$ cat src/rtl/dt_line_ctl_if.sv
// Line-level handshake between the tape controller core and dt_line_ctl.
// The write side carries 3-bit lines into the controller's buffer.
// The read side returns decoded 4-bit lines as single-cycle strobes.
interface dt_line_ctl_if;
  logic [2:0] wl_data;
  logic       wl_valid;
  logic       wl_ready;
  logic [3:0] rl_data;
  logic       rl_valid;

  // Controller core side
  modport master (
    output wl_data, wl_valid,
    input  wl_ready, rl_data, rl_valid
  );

  // Line controller side
  modport slave (
    input  wl_data, wl_valid,
    output wl_ready, rl_data, rl_valid
  );
endinterface

$ cat src/rtl/dt_line_ctl.sv
// DECtape controller line interface toward tu56.
// Write side: builds the 5-track write flux from buffered 3-bit lines.
// In WRTM mode the timing track comes from an internal 2-bit TCK counter.
// Read side: decodes synchronized read flux into 4-bit line strobes.
// TP0 and TP1 are derived either from TCK (wrtm=1) or from edges of the
// synchronized timing track (wrtm=0).
module dt_line_ctl #(
  parameter int SYNC       = 2,
  parameter int WBUF_DEPTH = 2
) (
  input  logic         clk,
  input  logic         reset,
  input  logic         clk_en,
  input  logic         wrtm,
  input  logic         wr,
  input  logic         con_wrtm_wait,
  output logic [4:0]   con_write,
  input  logic [4:0]   con_read,
  dt_line_ctl_if.slave line_if,
  output logic         underrun,
  output logic         tp0,
  output logic         tp1
);

  localparam int AW = $clog2(WBUF_DEPTH);
  localparam logic [AW:0] FULL_CNT = (AW+1)'(WBUF_DEPTH);

  // tck_q[1] is the counter MSB, which drives the timing track.
  logic [1:0]            tck_q, tck_d;
  logic                  dec_q, dec_d;
  logic                  tp0_q, tp0_d;
  logic                  tp1_q, tp1_d;
  logic [SYNC-1:0][4:0]  sync_q;
  logic                  tim_prev_q;
  logic [4:0]            rd_sync;
  logic [2:0]            line_q, line_d;
  logic [2:0]            mem_q [WBUF_DEPTH];
  logic [AW-1:0]         rd_ptr_q, rd_ptr_d;
  logic [AW-1:0]         wr_ptr_q, wr_ptr_d;
  logic [AW:0]           count_q, count_d;
  logic                  wl_ready_q, wl_ready_d;
  logic [3:0]            rl_data_q, rl_data_d;
  logic                  rl_valid_q, rl_valid_d;
  logic                  underrun_q, underrun_d;
  logic                  tck_dec, empty, push, pop;

  assign rd_sync = sync_q[SYNC-1];
  assign empty   = (count_q == '0);
  assign push    = line_if.wl_valid & wl_ready_q;
  assign pop     = tp0_q & wr & ~empty;
  assign tck_dec = wrtm & clk_en & ~con_wrtm_wait;

  // TCK counter and TP0/TP1 generation from either source
  always_comb begin
    tck_d = tck_q;
    dec_d = tck_dec;
    tp0_d = 1'b0;
    tp1_d = 1'b0;
    if (!wrtm) begin
      tck_d = 2'b00;
    end else if (tck_dec) begin
      tck_d = tck_q - 2'd1;
    end
    if (wrtm) begin
      // Fires only after a real decrement, so the forced return to 0 on
      // leaving WRTM cannot produce a strobe.
      tp1_d = dec_q & (tck_q == 2'b10);
      tp0_d = dec_q & (tck_q == 2'b00);
    end else begin
      tp1_d = rd_sync[0] & ~tim_prev_q;
      tp0_d = ~rd_sync[0] & tim_prev_q;
    end
  end

  // Write line register, buffer bookkeeping and read capture
  always_comb begin
    line_d     = line_q;
    rd_ptr_d   = rd_ptr_q;
    wr_ptr_d   = wr_ptr_q;
    count_d    = count_q;
    underrun_d = underrun_q;
    rl_data_d  = rl_data_q;
    rl_valid_d = 1'b0;
    if (wr && tp0_q) begin
      if (empty) begin
        line_d     = 3'b000;
        underrun_d = 1'b1;
      end else begin
        line_d = mem_q[rd_ptr_q];
      end
    end else if (wr && tp1_q) begin
      line_d = ~line_q;
    end
    if (pop) begin
      rd_ptr_d = rd_ptr_q + AW'(1);
    end
    if (push) begin
      wr_ptr_d = wr_ptr_q + AW'(1);
    end
    count_d    = count_q + (AW+1)'(push) - (AW+1)'(pop);
    wl_ready_d = (count_d != FULL_CNT);
    if (tp1_d && !wr) begin
      rl_data_d  = rd_sync[4:1];
      rl_valid_d = 1'b1;
    end
  end

  // State registers
  always_ff @(posedge clk) begin
    if (reset) begin
      tck_q      <= 2'b00;
      dec_q      <= 1'b0;
      tp0_q      <= 1'b0;
      tp1_q      <= 1'b0;
      sync_q     <= '0;
      tim_prev_q <= 1'b0;
      line_q     <= 3'b000;
      rd_ptr_q   <= '0;
      wr_ptr_q   <= '0;
      count_q    <= '0;
      wl_ready_q <= 1'b1;
      rl_data_q  <= 4'h0;
      rl_valid_q <= 1'b0;
      underrun_q <= 1'b0;
    end else begin
      tck_q      <= tck_d;
      dec_q      <= dec_d;
      tp0_q      <= tp0_d;
      tp1_q      <= tp1_d;
      sync_q[0]  <= con_read;
      for (int i = 1; i < SYNC; i++) begin
        sync_q[i] <= sync_q[i-1];
      end
      tim_prev_q <= rd_sync[0];
      line_q     <= line_d;
      rd_ptr_q   <= rd_ptr_d;
      wr_ptr_q   <= wr_ptr_d;
      count_q    <= count_d;
      wl_ready_q <= wl_ready_d;
      rl_data_q  <= rl_data_d;
      rl_valid_q <= rl_valid_d;
      underrun_q <= underrun_d;
    end
  end

  // Buffer storage; contents are don't-care once the pointers reset
  always_ff @(posedge clk) begin
    if (push) begin
      mem_q[wr_ptr_q] <= line_if.wl_data;
    end
  end

  // Track mapping: [0] timing, [1] mark copy of line[0], [4:2] line
  always_comb begin
    con_write[0]   = tck_q[1];
    con_write[1]   = line_q[0];
    con_write[4:2] = line_q;
  end

  assign line_if.wl_ready = wl_ready_q;
  assign line_if.rl_data  = rl_data_q;
  assign line_if.rl_valid = rl_valid_q;
  assign underrun         = underrun_q;
  assign tp0              = tp0_q;
  assign tp1              = tp1_q;

endmodule

$ cat src/flat_wrapper.sv
// flat-port wrapper written by rule: the top's interface ports become plain ports
module dt_line_ctl_flat 
#(
  parameter int SYNC       = 2,
  parameter int WBUF_DEPTH = 2
)
  (clk, reset, clk_en, wrtm, wr, con_wrtm_wait, con_write, con_read, underrun, tp0, tp1, line_if_wl_data, line_if_wl_valid, line_if_wl_ready, line_if_rl_data, line_if_rl_valid);
  dt_line_ctl_if line_if_i ();
  input  logic clk;
  input  logic reset;
  input  logic clk_en;
  input  logic wrtm;
  input  logic wr;
  input  logic con_wrtm_wait;
  output logic [4:0] con_write;
  input  logic [4:0] con_read;
  output logic underrun;
  output logic tp0;
  output logic tp1;
  input wire logic [$bits(line_if_i.wl_data)-1:0] line_if_wl_data;
  input wire logic [$bits(line_if_i.wl_valid)-1:0] line_if_wl_valid;
  output wire logic [$bits(line_if_i.wl_ready)-1:0] line_if_wl_ready;
  output wire logic [$bits(line_if_i.rl_data)-1:0] line_if_rl_data;
  output wire logic [$bits(line_if_i.rl_valid)-1:0] line_if_rl_valid;
  assign line_if_i.wl_data = line_if_wl_data;
  assign line_if_i.wl_valid = line_if_wl_valid;
  assign line_if_wl_ready = line_if_i.wl_ready;
  assign line_if_rl_data = line_if_i.rl_data;
  assign line_if_rl_valid = line_if_i.rl_valid;
  dt_line_ctl #(.SYNC(SYNC), .WBUF_DEPTH(WBUF_DEPTH)) u_core (.clk(clk), .reset(reset), .clk_en(clk_en), .wrtm(wrtm), .wr(wr), .con_wrtm_wait(con_wrtm_wait), .con_write(con_write), .con_read(con_read), .line_if(line_if_i), .underrun(underrun), .tp0(tp0), .tp1(tp1));
endmodule
$ cat config.mk
export PLATFORM = asap7
export DESIGN_NAME = dt_line_ctl_flat
export DESIGN_NICKNAME = d
export VERILOG_FILES = /design/src/rtl/dt_line_ctl_if.sv /design/src/rtl/dt_line_ctl.sv /design/src/flat_wrapper.sv
export SDC_FILE = /design/constraint.sdc
export NUM_CORES = 1
export LEC_CHECK = 0
export ABC_AREA = 1
export BUFFER_PORTS_ARGS = -buffer_cell BUFx4_ASAP7_75t_R
export CAP_MARGIN = 5
export CORE_AREA = 2 2 8.9 9.1
export CORNER = TC
export CTS_BUF_LIST = BUFx8_ASAP7_75t_R
export CTS_CLUSTER_SIZE = 12
export DETAILED_ROUTE_END_ITERATION = 8
export DIE_AREA = 0 0 10.9 11.1
export MAX_ROUTING_LAYER = M5
export PLACE_DENSITY_LB_ADDON = 0.1
export SETUP_SLACK_MARGIN = 40.0
export SYNTH_ARGS = -nofsm -noshare
export SYNTH_HDL_FRONTEND = slang
export SYNTH_SLANG_ARGS = --single-unit
$ cat constraint.sdc
# times in ps, capacitances in fF
create_clock -name clk -period 300 [get_ports clk]
set_input_delay 60 -clock clk [delete_from_list [all_inputs] [get_ports clk]]
set_output_delay 60 -clock clk [all_outputs]
set_load 10 [all_outputs]
==> flow_metrics.env <==
export IMPL_cts_setup_buffers=0
export IMPL_path_max_fanout=6
export IMPL_htreeDepth=2
export IMPL_arrival_ps=179
export IMPL_grt_pass1_vias=1349
export IMPL_fin_cells=253
export IMPL_cts_root_buffer="BUFx8"
export IMPL_r2r_end="u_core.count_q[1]"
export IMPL_grt_overflow=0
export IMPL_final_setup_worst_slack_ps=61.1
export IMPL_drt_wl_total_um=353
export IMPL_core_sq_um=45.9
export IMPL_cts_resized_gates=0
export IMPL_p_per_area_nw_per_um2=11900
export IMPL_ys_seq_elements=37
export IMPL_via_per_inst=5.26
export IMPL_cts_buffers_inserted=5
export IMPL_fin_skew_ps=1.93
export IMPL_finalPower_uw=325
export IMPL_port_buffers=28
export IMPL_drive_above_1_share_pct=34.0
export IMPL_rsz0062_at_grt="false"
export IMPL_synth_nets=189
export IMPL_grt_pass1_wl_um=612
export IMPL_timing_final_crit_share_pct=79.6
export IMPL_p_seq_share_pct=51.5
export IMPL_crit_path_end_kind="output port"
export IMPL_clockBufferDepth=2
export IMPL_initial_core_util_pct=49.3
export IMPL_synthCells=174
export IMPL_hp_class="in -> reg"
export IMPL_vias=1330
export IMPL_die_y_um=11.1
export IMPL_clkPwrFrac_pct=34.4
export IMPL_num_rows=25
export IMPL_synth_seq_area_share_pct=47.6
export IMPL_p_sw_share_pct=25.6
export IMPL_drv_cap=0
export IMPL_die_area_sq_um=121
export IMPL_dpl_cell_area_sq_um=26.3
export IMPL_first_pass_iters=3
export IMPL_setup_viol=0
export IMPL_finalSetupTns_ps=0
export IMPL_nets=217
export IMPL_dp_slack_ps=73.6
export IMPL_power_internal_uw=242
export IMPL_r2r_start="u_core.count_q[0]"
export IMPL_synthToLayoutAreaGrowth_pct=21.0
export IMPL_postRouteAntennaNets=0
export IMPL_reg2regPathDepth=5
export IMPL_path_clk_slew_ps=15
export IMPL_fp_dieW_um=10.9
export IMPL_slew_viol_final=0
export IMPL_final_hold_viol_count=0
export IMPL_endpoint="tp0"
export IMPL_crit_type="reg -> out"
export IMPL_critPathRequiredTime_ps=240
export IMPL_setup_worst_path_start="u_core.tp0"
export IMPL_fmax_ghz=4.19
export IMPL_drt_initial_drc_count=31
export IMPL_finalCriticalPeriod_ps=239
export IMPL_synth_cell_types=21
export IMPL_reg2reg_slack_ps=86
export IMPL_postLayoutCellArea_sq_um=27.4
export IMPL_synth_avg_cell_area_sq_um=0.130
export IMPL_dp_cells=245
export IMPL_hpwl_um=292
export IMPL_grt_usage_pct=5.10
export IMPL_routedWlPerCell_um=1.40
export IMPL_antennaDiodeCount=0
export IMPL_startpoint_type="flip-flop"
export IMPL_gp_congestion=0.589
export IMPL_power_frac_comb_pct=14.1
export IMPL_yosysWarnings=1
export IMPL_io_pins=29
export IMPL_p_sw_uw=83.3
export IMPL_holdBufCountCts=0
export IMPL_synth_area_sq_um=22.6
export IMPL_leakage_uw=0.0247
export IMPL_cts_sinks=37
export IMPL_final_common_cell="DFFHQNx1"
export IMPL_slew_headroom_pct=73.2
export IMPL_mostFrequentLayoutCells="DFFHQNx1, BUFx4, NOR2x1, INVx1, OA21x2"
export IMPL_grt_max_degree=19
export IMPL_ir_drop_uv=3460
export IMPL_clock_latency_ps=47
export IMPL_drc_errors=0
export IMPL_run_status="finished, final reports clean"
export IMPL_cts_tree="done"
export IMPL_worst_slew_pin_slew_ps=85.8
-- power groups by stage --
| stage | Combinational [uW] | Clock (uW) | Sequential (uW) |
|---|---|---|---|
| CTS | 46.0 | 114 | 167 |
| floorplan | 39.5 | 0 | 170 |
| detailed placement | 45.9 | 0 | 172 |
| global route | 48.0 | 118 | 168 |
| finish | 45.7 | 112 | 167 |
| global placement | 45.4 | 0 | 172 |
-- critical path, cell delays in order, from the launching register on --
cell and delay [ps]:
DFFHQNx1 75, INVx3 17, BUFx4 39
-- sequential cells by signal (all words and copies together) (netlist names), 2 cells and up, named ones only --
| name | count |
|---|---|
| u_core.line_if.rl_data | 4 |
| u_core.mem_q | 6 |
| u_core.line_q | 3 |
| u_core.rd_sync | 5 |
| u_core.sync_q | 5 |
| u_core.tck_q | 2 |
| u_core.count_q | 2 |
-- synthesized netlist by cell type, drive strengths merged --
master / instances / area, sq um
DFFHQN: 37 / 10.8
INV: 29 / 1.36
NOR2: 26 / 2.27
OA21: 15 / 1.53
AO21: 13 / 1.14
AND2: 12 / 1.05
NAND2: 9 / 0.846
OAI21: 8 / 0.933
AOI21: 7 / 0.816
BUF: 7 / 0.642
AND3: 5 / 0.437
NAND3: 2 / 0.321
NOR3: 2 / 0.321
AND4: 1 / 0.102
OR3: 1 / 0.0875
-- metrics by stage --
stage	hold WS (ps)	util, %
finish	40.6	59.7
global route	38.9	59.7
CTS	39.9	59.7
detailed placement	48.9	57.3
global placement	48.3	57.3
floorplan	47.5	-
-- final cells by class --
class	instances	area [sq um]
tap	50	1.46
clock buffer	5	0.875
inverter	29	1.36
fill	262	18.5
sequential	37	10.8
multi-input combinational	101	9.86
clock inverter	3	0.204
timing repair buffer	28	2.86
-- how the worst min path moves through the flow --
stage / startpoint / to / slack [ps] / cells after the start
CTS: con_read[3] / u_core.sync_q[3] / 40 / 2
global placement: u_core.rd_sync[4] / u_core.line_if.rl_data[3] / 48 / 1
global route: con_read[2] / u_core.sync_q[2] / 39 / 2
finish: con_read[3] / u_core.sync_q[3] / 41 / 2
floorplan: u_core.rd_sync[1] / u_core.line_if.rl_data[0] / 47 / 1
detailed placement: u_core.rd_sync[4] / u_core.line_if.rl_data[3] / 49 / 1
-- metal layers --
layer  vias to the layer above  wire (um)  share of wire (%)  global-route usage [%]
M7                           -          0                  0                       -
M1                         596          -                  -                       -
M5                           0         24                6.8                    2.12
M3                          43        158                 45                    7.23
M6                           0          0                  0                       -
M4                          19         27                7.6                    2.22
M2                         672        142                 40                    7.74
-- logic make-up (layout without fill, tap and decap cells) --
kind of cell	count (synthesis)	after routing	synth area share [%]
simple gates	58	58	24.0
flops	37	37	47.6
compound gates	43	43	19.5
buf+inv	36	65	8.82
No activity file was read; power rests on OpenSTA's default activity.
